**config.mk**
```make
export PLATFORM = asap7
export DESIGN_NAME = sine_rom_arbiter
export DESIGN_NICKNAME = d
export VERILOG_FILES = /design/src/rtl/sine_rom_arbiter.sv
export SDC_FILE = /design/constraint.sdc
export NUM_CORES = 1
export LEC_CHECK = 0
export BUFFER_PORTS_ARGS = -buffer_cell BUFx2_ASAP7_75t_R
export CORE_MARGIN = 1
export CORE_UTILIZATION = 44
export CORNER = TC
export CTS_BUF_LIST = BUFx8_ASAP7_75t_R
export DETAILED_ROUTE_END_ITERATION = 8
export PLACE_DENSITY = 0.75
export SLEW_MARGIN = 20
export SYNTH_ARGS = -nofsm -noshare
export SYNTH_HDL_FRONTEND = slang
export SYNTH_SLANG_ARGS = --single-unit
export TNS_END_PERCENT = 100
```
**constraint.sdc**
```tcl
# times in ps, capacitances in fF
create_clock -name clk -period 300 [get_ports clk]
set_input_delay 0 -clock clk [delete_from_list [all_inputs] [get_ports clk]]
set_output_delay 0 -clock clk [all_outputs]
set_load 1 [all_outputs]
```
**src/rtl/sine_rom_arbiter.sv**
```systemverilog
// Round-robin arbiter sharing one synchronous sine ROM port, with tagged 2-cycle responses.
// Optional feature: define ARB_LOCK_EN to add a per-requester lock input (bounded re-grant).
module sine_rom_arbiter #(
    parameter int A_WIDTH = 8,
    parameter int D_WIDTH = 8,
    parameter int N_REQ   = 2
) (
    input  logic                       clk,
    input  logic                       rst,
    input  logic [N_REQ-1:0]           req,
    input  logic [N_REQ*A_WIDTH-1:0]   addr,
`ifdef ARB_LOCK_EN
    input  logic [N_REQ-1:0]           lock,
`endif
    output logic [N_REQ-1:0]           gnt,
    output logic [A_WIDTH-1:0]         rom_addr,
    input  logic [D_WIDTH-1:0]         rom_dout,
    output logic [N_REQ-1:0]           rsp_valid,
    output logic [D_WIDTH-1:0]         rsp_data
);

    localparam int IW = (N_REQ > 2) ? 2 : 1;

    logic [IW-1:0]      ptr;
    logic [IW-1:0]      win;
    logic [IW-1:0]      idx;
    logic [IW-1:0]      next_ptr;
    logic [IW-1:0]      tag_id;
    logic               tag_v;
    logic               found;
    logic               locked;
    logic               transfer;
    logic [A_WIDTH-1:0] sel_addr;
    logic [A_WIDTH-1:0] last_addr;

`ifdef ARB_LOCK_EN
    logic [IW-1:0]      last_w;
    logic               last_v;
    logic [3:0]         lock_cnt;
    logic               lock_hit;

    assign lock_hit = last_v && req[last_w] && lock[last_w] && (lock_cnt < 4'd8);
`endif

    // A held lock re-grants the previous winner; otherwise scan upward from ptr.
    always_comb begin
        found  = 1'b0;
        win    = '0;
        idx    = '0;
        locked = 1'b0;
`ifdef ARB_LOCK_EN
        if (lock_hit) begin
            found  = 1'b1;
            win    = last_w;
            locked = 1'b1;
        end
`endif
        for (int k = 0; k < N_REQ; k++) begin
            idx = IW'((int'(ptr) + k) % N_REQ);
            if (!found && req[idx]) begin
                found = 1'b1;
                win   = idx;
            end
        end
    end

    assign transfer = rst & found;
    assign next_ptr = (win == IW'(N_REQ - 1)) ? '0 : win + IW'(1);

    always_comb begin
        sel_addr = '0;
        for (int k = 0; k < N_REQ; k++) begin
            if (win == IW'(k)) sel_addr = addr[k*A_WIDTH +: A_WIDTH];
        end
    end

    always_comb begin
        gnt = '0;
        if (transfer) gnt[win] = 1'b1;
    end

    assign rom_addr = transfer ? sel_addr : last_addr;

    always_ff @(posedge clk) begin
        if (!rst) begin
            ptr       <= '0;
            last_addr <= '0;
            tag_v     <= 1'b0;
            tag_id    <= '0;
            rsp_valid <= '0;
            rsp_data  <= '0;
        end else begin
            tag_v <= transfer;
            if (transfer) begin
                tag_id    <= win;
                last_addr <= sel_addr;
                if (!locked) ptr <= next_ptr;
            end
            rsp_valid <= '0;
            if (tag_v) begin
                rsp_valid[tag_id] <= 1'b1;
                rsp_data          <= rom_dout;
            end
        end
    end

`ifdef ARB_LOCK_EN
    // The first grant of a locked streak counts as 1, so a streak tops out at 8 grants.
    always_ff @(posedge clk) begin
        if (!rst) begin
            last_w   <= '0;
            last_v   <= 1'b0;
            lock_cnt <= '0;
        end else begin
            if (transfer) begin
                last_w <= win;
                last_v <= 1'b1;
            end
            if (transfer && lock[win])
                lock_cnt <= locked ? lock_cnt + 4'd1 : 4'd1;
            else
                lock_cnt <= '0;
        end
    end
`endif

endmodule

```
Yosys cells after proc, flatten, opt, wreduce, memory -nomap -nowiden
Cells that the tools add are included.
{ "totals": {"wordCells": 36, "register_bits": 21, "output_inout_bits": 20, "input_bits": 28} }
{ "classes": {"magnitude_cmp": 6, "n_bitwise": 1, "addsub": 2, "n_reduce_logical": 5, "n_mux": 16} }
{ "op_table": {"columns": ["op", "count"], "rows": [
  ["8-bit 2-to-1 mux", 2],
  ["1-bit 2-to-1 mux", 11],
  ["1-bit by 2-bit < comparator with 1-bit output (second input constant)", 4],
  ["1-bit logical AND", 3],
  ["1-bit adder (second input constant)", 2],
  ["1-bit demux with 1-bit select", 2],
  ["1-bit >= comparator (second input constant)", 2],
  ["2-bit 2-to-1 mux", 1],
  ["2-bit AND reduction", 1],
  ["1-bit bitwise AND", 1],
  ["1-bit zero test", 1]
]} }

Depth between registers and ports, before layout
Gate-level depths: netlist (run 1).
{ "depth": {"word_depth": 11, "mapped_depth": 5, "depth_no_buf": 3} }

Least setup slack after synthesis (run 1)
Ideal clock, no wire load.
{ "synth_timing": {"path_kind": "reg-to-reg", "start": "register ptr", "end": "register last_addr[0]", "required_time_ps": 279.6, "path_slack_ps": 112.9, "period_less_slack_ps": 187.1, "path_stages_with_launch": 5, "arrival_ps": 166.7, "n_path_buf": 1, "setup_time_ps": 20.4, "cell_sequence": "DFFHQNx1 -> AND2x2 -> NOR2x1 -> BUFx2 -> AO221x1"} }
{ "synth_between": {"elab_chain_len": 8, "elab_cells_between_ends": 14, "cone_classes": "add/sub: 1; mux: 10; bitwise: 1; reduce/logical: 2"} }
{ "synth_rtl": {"columns": ["element", "line_no", "text"], "rows": [
  ["start: declaration", "24", "logic [IW-1:0] ptr;"],
  ["start signal: assignment", "97", "if (!locked) ptr <= next_ptr;"],
  ["1-bit 2-to-1 mux (implied by the code) (2 in series)", "60", "if (!found && req[idx]) begin"],
  ["1-bit 2-to-1 mux", "60", null],
  ["1-bit zero test", "60", null],
  ["1-bit logical AND", "60", null],
  ["1-bit 2-to-1 mux", "60", null],
  ["8-bit 2-to-1 mux / 1-bit bitwise AND (equally long branches)", "73, 67", null],
  ["8-bit 2-to-1 mux (*)", null, null],
  ["end signal: assignment", "96", "last_addr <= sel_addr;"],
  ["end: declaration", "34", "logic [A_WIDTH-1:0] last_addr;"]
]} }
Every way passes the cells marked *; elsewhere a longest branch is shown, timed or not. The select of a mux whose other input is x is not followed.
A chain may end at the register's enable or synchronous reset.

Final worst setup path (run 1)
{ "layout_timing": {"start": "register ptr", "end": "output port rom_addr[7]"} }
{ "layout_between": {"elab_chain_len": 8, "elab_cells_between_ends": 14, "cone_classes": "add/sub: 1; mux: 10; bitwise: 1; reduce/logical: 2"} }
{ "layout_rtl": {"columns": ["element", "line_no", "text"], "rows": [
  ["1-bit 2-to-1 mux (implied by the code) (2 in series)", "60", null],
  ["1-bit 2-to-1 mux", "60", null],
  ["1-bit zero test", "60", null],
  ["1-bit logical AND", "60", null],
  ["1-bit 2-to-1 mux", "60", null],
  ["8-bit 2-to-1 mux / 1-bit bitwise AND (equally long branches)", "73, 67", null],
  ["8-bit 2-to-1 mux (*)", null, null],
  ["end: declaration", "16", "output logic [A_WIDTH-1:0] rom_addr,"]
]} }
Marked as above.

==> results of run 1 <==
## path summary, 6_finish.rpt
check / startpoint / to / cells past startpoint
max: ptr / rom_addr[7] / 4
min: addr[13] / last_addr[5] / 3
max reg2reg: ptr / last_addr[1] / 3
min reg2reg: tag_id / rsp_valid[0] / 1
## where the power goes
part	switching [mW]	total [mW]	internal [mW]
sequential	0.00329	0.0950	0.0917
clock	0.0259	0.0606	0.0347
combinational	0.0195	0.0457	0.0262
total	0.0487	0.201	0.153
## worst max-delay path, delay by kind of cell, from the launching register on
family                 cells  cell delay (ps)
AOI/OAI and AO/OA          1               46
buffers and inverters      1               21
DFF                        1               57
and+or+nand+nor            2               92
## through the flow
stage | util, % | worst slack (ps)
2_1_floorplan | - | 113
3_3_place_gp | 59.2 | 91.2
3_5_place_dp | 59.2 | 86.7
4_1_cts | 64.0 | 40.2
5_1_grt | 64.0 | 26.4
6_report | 64.0 | 37.0
## flip-flops by register name, indices dropped and copies added (netlist names)
name	count
rsp_data	8
tag_id	1
ptr	1
last_addr	8
tag_v	1
rsp_valid	2
## synth_stat cells
master,instances,area share (%)
OAI22x1,1,1.0
OA211x2,16,13
NAND2x1,1,0.62
NOR2x1,10,6.2
AO221x1,15,15
BUFx2,4,2.1
INVx1,13,4.0
DFFHQNx1,21,43
BUFx12f,1,1.9
OA21x2,3,2.2
AO221x2,1,1.1
AND2x2,2,1.2
OR2x2,8,4.9
AND3x1,2,1.2
BUFx6f,1,1.0
BUFx3,1,0.62
## routing by layer
metal	vias up	share of wire (%)	global-route usage, %
M4	39	8.7	2.05
M7	-	0	0
M5	0	9.0	4.33
M2	601	32	13.4
M6	0	0	0
M1	478	-	-
M3	104	50	12.8
## repair_timing
action                    4_1_cts  5_1_grt
hold endpoints to repair       10        0
hold buffers                   12        0
resized for setup               0        0
## area by class of cell
type / count / area, um^2 / area share [%]
clock inverters: 1 / 0.0437 / 0.225
well taps: 40 / 1.17 / 6.01
multi-input cells: 59 / 6.68 / 34.4
flip-flops and latches: 21 / 6.12 / 31.6
clock buffers: 3 / 0.525 / 2.70
inverters: 13 / 0.569 / 2.93
repair buffers: 59 / 4.30 / 22.2
## cells by family (layout without fill, tap and decap cells)
kind of cell,Yosys count,after routing,share of synthesized area [%]
AND/OR/NAND/NOR,23,23,14.2
AO/OA/AOI/OAI,36,36,33.0
flip-flops,21,21,43.3
buffers and inverters,20,76,9.58
==> summary.txt, run 1 <==
Clk buf depth: 2
Die Ht: 7.67 um
Vias: 1222
Min Hold Slack: 0.154 ps
R2R setup slack: 88 ps
# fillers: 161
M4 WL: 27 um
Clock-pin slew on the worst setup and hold paths: 16 ps
Worst EP arrival: 263 ps
Nets: 185
Syn_area_per_cell: 0.142 um^2
Initial core utilization: 46.7%
Cts bufs inserted: 3
Worst Skew: 1.50 ps
Routed len/inst: 1.58 um
Fmax: 3800 MHz
Status: finished, final reports clean
Via density: 6.23
I/O Buffers: 47
Total design power: 201 uW
CP Class: register to output pin
M2 WL: 100 um
Design area: 19.4 um^2
Number of global-route vias before repair: 1224
Worst VDD drop: 6530 uV
Actual slew at the worst max-slew pin: 97.7 ps
Share of layout cells above drive strength 1: 59.0%
Startpoint types: register
DR pass1 iterations: 4
Power density cells: 10400 nW/um^2
Yosys Warn Count: 1
CP required: 300 ps
Area Overhead vs Synth: 37.1%
Total GRT Usage: 6.62%
Initial DRC count: 64
CP max-delay cell: DFFHQNx1
Commonest non-fill, non-tap cell in the layout: BUFx2
Most frequent cells in the layout: BUFx2 (59), DFFHQNx1 (21), OA211x2 (16)
Seq/Total Area, Yosys: 43.3%
Die W: 7.67 um
Clk sinks: 21
Crit-path max FO: 17
CP Capture Type: output pin
# DRC: 0
Die ar.: 58.9 um^2
H-tree depth: 1
Syn_nets: 128
Placed instance area: 18.0 um^2
Core area: 30.3 um^2
Post-DP HPWL: 226 um
Slowest stage delay, CP: 57 ps
Min Tclk post-route: 263 ps
Hold crit path type: input port to register
Top Ports: 48
Largest net degree at the start of global routing: 23
Leakage: 15.6 nW
Max Transition Viols Final: 0
Gr ovfl total: 0
Mapped Area: 14.2 um^2
Gpl congestion: 0.460
Final wirelength: 310 um
Distinct cells, synth: 16
Antenna cells: 0
Setup Buffers After CTS: 0
Antenna-violating nets left: 0
Root Buffer: BUFx8
Final Hold Fails: 0
#FFs+latches synth: 21
Crit-path cells: AND2x2 > NOR2x1 > AO221x1 > BUFx2
# setup viols final: 0
DP Cell Count: 180
Period utilization: 87.7%
Clock Latency Late Sink: 45 ps
Max-slew headroom: 69.5%
Post-route insts no fill: 196
Max_cap viols: 0
FP Rows: 20
Synth Instances: 100
CTS tree: done
First-pass GRT wire length: 507 um
RSZ-0062 raised after global routing: no
WL M3: 154 um
Fin Setup TNS: 0 ps
Note: power is estimated with default switching activity, not from simulation.
==> run 2, diff against run 1 <==
--- a/config.mk
+++ b/config.mk
@@ -7,11 +7,11 @@
 export LEC_CHECK = 0
 export BUFFER_PORTS_ARGS = -buffer_cell BUFx2_ASAP7_75t_R
 export CORE_MARGIN = 1
-export CORE_UTILIZATION = 44
+export CORE_UTILIZATION = 50
 export CORNER = TC
 export CTS_BUF_LIST = BUFx8_ASAP7_75t_R
 export DETAILED_ROUTE_END_ITERATION = 8
-export PLACE_DENSITY = 0.75
+export PLACE_DENSITY = 0.83
 export SLEW_MARGIN = 20
 export SYNTH_ARGS = -nofsm -noshare
 export SYNTH_HDL_FRONTEND = slang
==> constraint.sdc (replaced) <==
# times in ps, capacitances in fF
create_clock -name clk -period 300 [get_ports clk]
set_input_delay 0 -clock clk [delete_from_list [all_inputs] [get_ports clk]]
set_output_delay 0 -clock clk [all_outputs]
set_load 0.5 [all_outputs]
==> summary.txt, run 2 (synthesis gave the netlist of run 1 again) <==
Status: finished with violations
Failing checks: hold timing
Crit-path cells: AND2x2 > NOR2x1 > AO221x1 > BUFx2
R2R setup slack: 90 ps
Crit-path max FO: 17
Post-route insts no fill: 198
Reg area: 6.12 um^2
DP Cell Count: 178
Antenna cells: 0
Cts bufs inserted: 3
# fillers: 136
Crit Reg-Reg Endpoint: last_addr[1]
Die W: 7.32 um
Leakage: 16.0 nW
Largest net degree at the start of global routing: 23
FP Rows: 19
Min Tclk post-route: 260 ps
Top Ports: 48
First-pass GRT wire length: 500 um
Multi-input logic area: 6.68 um^2
Max-slew headroom: 70.7%
Startpoint types: register
Initial core utilization: 52.1%
Area Overhead vs Synth: 39.0%
Root Buffer: BUFx8
Max Transition Viols Final: 0
Slowest stage delay, CP: 56 ps
Vias: 1244
CTS-repair resized insts: 0
Via density: 6.28
Share of layout cells above drive strength 1: 60.6%
CP Class: register to output pin
CP Capture Type: output pin
Worst Setup SP: ptr
Period utilization: 86.7%
Power density cells: 10400 nW/um^2
Max_cap viols: 0
Core area: 27.1 um^2
Critical R2R Launch: ptr
CP required: 300 ps
Antenna-violating nets left: 0
Number of global-route vias before repair: 1249
Gpl congestion: 0.491
Clk buf depth: 2
Final Hold Fails: 1
Clk sinks: 21
H-tree depth: 1
Initial DRC count: 49
RSZ-0062 raised after global routing: no
Most frequent cells in the layout: BUFx2 (63), DFFHQNx1 (21), OA211x2 (16)
Nets: 189
Worst Skew: 1.56 ps
Routed len/inst: 1.54 um
Fmax: 3840 MHz
Total design power: 205 uW
Critical Path Stages: 4
DR pass1 iterations: 4
Die Ht: 7.32 um
CTS tree: done
Actual slew at the worst max-slew pin: 93.8 ps
CP endpoint: rom_addr[6]
Clock-pin slew on the worst setup and hold paths: 17 ps
# DRC: 0
Die ar.: 53.6 um^2
# setup viols final: 0
Largest regs: last_addr: 8 flops, rsp_data: 8 flops, rsp_valid: 2 flops
Worst EP arrival: 260 ps
Commonest non-fill, non-tap cell in the layout: BUFx2
Worst VDD drop: 6010 uV
Post-DP HPWL: 227 um
Final wirelength: 304 um
R2R depth: 3
Min Hold Slack: -0.0686 ps
Gr ovfl total: 0
Buf/Inv on CP: 1
I/O Buffers: 47
Fin Setup TNS: 0 ps
CP max-delay cell: DFFHQNx1
Crit path max-delay family: simple AND/OR/NAND/NOR gates
Hold crit path type: input port to register
Total GRT Usage: 7.48%
Clock Latency Late Sink: 45 ps
==> run 2: changes by cell type in the layout (fill, tap and decap cells not counted) <==
cell	before	now
BUFx2	59	63
INVx1	14	13
INVx4	0	1
==> run 2: metrics by stage <==
stage | util [%] | hold WS (ps) | setup slack, ps | instance area [um^2]
6_report | 72.5 | -0.0686 | 39.8 | 19.7
5_1_grt | 72.5 | 0.727 | 31.5 | 19.7
4_1_cts | 72.5 | 0.702 | 40.8 | 19.7
3_5_place_dp | 66.0 | 32.0 | 88.1 | 17.9
3_3_place_gp | 66.0 | 31.7 | 91.8 | 17.9
2_1_floorplan | - | 11.5 | 114 | 14.2
==> run 2: metal layers <==
metal	up-vias	global-route usage (%)	wire [um]
M2	596	15.0	94
M4	39	2.42	34
M5	0	4.36	30
M7	-	0	0
M3	123	15.0	145
M6	0	0	0
M1	486	-	-
==> run 2: how the worst min path moves through the flow <==
stage	startpoint	end	slack [ps]	cells past startpoint
2_1_floorplan	req[0]	tag_id	11	2
3_3_place_gp	addr[14]	last_addr[6]	32	2
3_5_place_dp	addr[14]	last_addr[6]	32	2
4_1_cts	addr[11]	last_addr[3]	0.7	3
5_1_grt	addr[11]	last_addr[3]	0.7	3
6_report	rst	ptr	-0.07	2
==> run 2: area by class of cell <==
cell class / count / area share (%)
repair buffers: 63 / 23.3
clock buffers: 3 / 2.67
clock inverters: 1 / 0.444
flip-flops and latches: 21 / 31.1
inverters: 13 / 2.89
multi-input cells: 59 / 33.9
well taps: 38 / 5.63
==> run 2: repair_timing <==
| action | in CTS | in global routing |
|---|---|---|
| setup buffers | 0 | 0 |
| endpoints found under the hold margin | 10 | 0 |
| hold buffers | 16 | 0 |
==> run 2: report_power, final <==
| group | total (mW) | internal (mW) | switching (mW) |
|---|---|---|---|
| logic | 0.0449 | 0.0267 | 0.0181 |
| registers | 0.0948 | 0.0915 | 0.00330 |
| clock network | 0.0648 | 0.0358 | 0.0291 |
==> run 3, diff against run 2 <==
--- a/config.mk
+++ b/config.mk
@@ -5,13 +5,14 @@
 export SDC_FILE = /design/constraint.sdc
 export NUM_CORES = 1
 export LEC_CHECK = 0
+export ABC_AREA = 1
 export BUFFER_PORTS_ARGS = -buffer_cell BUFx2_ASAP7_75t_R
 export CORE_MARGIN = 1
 export CORE_UTILIZATION = 50
 export CORNER = TC
 export CTS_BUF_LIST = BUFx8_ASAP7_75t_R
 export DETAILED_ROUTE_END_ITERATION = 8
-export PLACE_DENSITY = 0.83
+export PLACE_DENSITY = 0.8
 export SLEW_MARGIN = 20
 export SYNTH_ARGS = -nofsm -noshare
 export SYNTH_HDL_FRONTEND = slang
==> summary.txt, run 3 <==
Status: finished with violations
Failing checks: hold timing
Fin util: 69.0%
Largest regs: last_addr: 8 flops, rsp_data: 8 flops, rsp_valid: 2 flops
Seq/Total Area, Yosys: 36.2%
Reg area: 6.12 um^2
RSZ-0062 raised after global routing: no
Predominant post-synthesis flop cell: DFFHQNx1
Final Hold Fails: 3
Worst Skew: 1.78 ps
Commonest non-fill, non-tap cell in the layout: BUFx2
Final worst slack: 31.6 ps
Crit-path max FO: 10
Mapped Area: 16.9 um^2
Gr ovfl total: 0
Total design power: 203 uW
Clock Latency Late Sink: 45 ps
Number of global-route vias before repair: 1338
Worst VDD drop: 7280 uV
Setup Buffers After CTS: 0
Placed instance area: 20.7 um^2
#FFs+latches synth: 21
Max-slew headroom: 68.4%
Vias: 1285
Top-count cell post-synth: INVx1
Core area: 32.8 um^2
Min Tclk post-route: 268 ps
Pre-CTS setup slack: 82.6 ps
Synth top area cells: DFFHQNx1 (36%), AOI21x1 (11%), OA21x2 (9.7%), AOI211x1 (8.3%), INVx1 (7.5%)
Cts bufs inserted: 3
Actual slew at the worst max-slew pin: 101 ps
First-pass GRT wire length: 539 um
Die W: 7.82 um
Min Hold Slack: -0.595 ps
R2R setup slack: 74 ps
Fmax: 3730 MHz
Initial core utilization: 51.6%
# DRC: 0
Antenna-violating nets left: 0
Yosys Warn Count: 1
Nets: 225
Max_cap viols: 0
Gpl congestion: 0.499
Via density: 5.40
Fin Setup TNS: 0 ps
Synth Instances: 133
Startpoint types: register
Die Ht: 7.82 um
Final wirelength: 316 um
Top Ports: 48
CP Capture Type: output pin
Hold crit path type: input port to register
Die ar.: 61.1 um^2
Cell taking the most area after synthesis: DFFHQNx1
Antenna cells: 0
Area Overhead vs Synth: 33.6%
Clock-pin slew on the worst setup and hold paths: 16 ps
H-tree depth: 1
CP Class: register to output pin
Power density cells: 8990 nW/um^2
# fillers: 177
Initial DRC count: 8
CTS tree: done
I/O Buffers: 47
Root Buffer: BUFx8
FP Rows: 21
Max Transition Viols Final: 0
Post-synth ARST share: 0%
Largest net degree at the start of global routing: 19
Most frequent cells in the layout: BUFx2 (65), INVx1 (29), DFFHQNx1 (21)
Syn_area_per_cell: 0.127 um^2
Post-DP HPWL: 244 um
Commonest cells in the netlist: INVx1 (29), DFFHQNx1 (21), AOI21x1 (16), OA21x2 (16)
DR pass1 iterations: 2
Multi-input logic area: 8.51 um^2
Share of layout cells above drive strength 1: 52.6%
Design area: 22.6 um^2
Distinct cells, synth: 20
Clk sinks: 21
Routed len/inst: 1.33 um
Synth top area share: 36.2%
# setup viols final: 0
Total GRT Usage: 6.71%
Period utilization: 89.5%
Clk buf depth: 2
Leakage: 18.0 nW
Syn_nets: 161
Worst EP arrival: 268 ps
Post-route insts no fill: 238
CP required: 300 ps
CTS-repair resized insts: 0
DP Cell Count: 216
[run 3: layout make-up]
class / count / share of cell area, %
clock inverters: 1 / 0.258
inverters: 30 / 5.87
flip-flops and latches: 21 / 27.1
multi-input cells: 75 / 37.7
repair buffers: 66 / 21.4
well taps: 42 / 5.42
clock buffers: 3 / 2.32
[run 3: worst paths after layout]
kind,cells past startpoint,from,end
worst max register to register,5,ptr,last_addr[3]
worst min-delay path,5,addr[15],last_addr[7]
worst min register to register,1,tag_id,rsp_valid[0]
worst max-delay path,5,ptr,rom_addr[5]
[run 3: logic make-up after synthesis]
family	after synthesis	share of synthesized area, %
AOI/OAI and AO/OA	50	35.7
buffers and inverters	37	13.4
DFF	21	36.2
and+or+nand+nor	25	14.7
[run 3: where the power goes]
part / switching, mW / internal [mW]
Combinational: 0.0240 / 0.0251
Clock: 0.0265 / 0.0349
Sequential: 0.00308 / 0.0895
Total: 0.0536 / 0.150
[run 3: what timing repair did]
| action | 4_1_cts | 5_1_grt |
|---|---|---|
| hold buffers | 18 | 0 |
| hold endpoints to repair | 17 | 0 |
| endpoints found under the setup margin | 0 | 0 |
[run 3: metal layers]
layer | up-vias | wire length (um) | track usage [%]
M1 | 547 | - | -
M5 | 0 | 19 | 2.31
M7 | - | 0 | 0
M2 | 644 | 120 | 13.3
M3 | 69 | 144 | 14.0
M6 | 0 | 0 | 0
M4 | 25 | 32 | 3.26
[run 3: worst max-delay path: stages (launching register included)]
cell,delay [ps]
DFFHQNx1,90
NAND2x2,58
AOI21x1,19
OAI21x1,23
NAND2x1,12
BUFx2,20
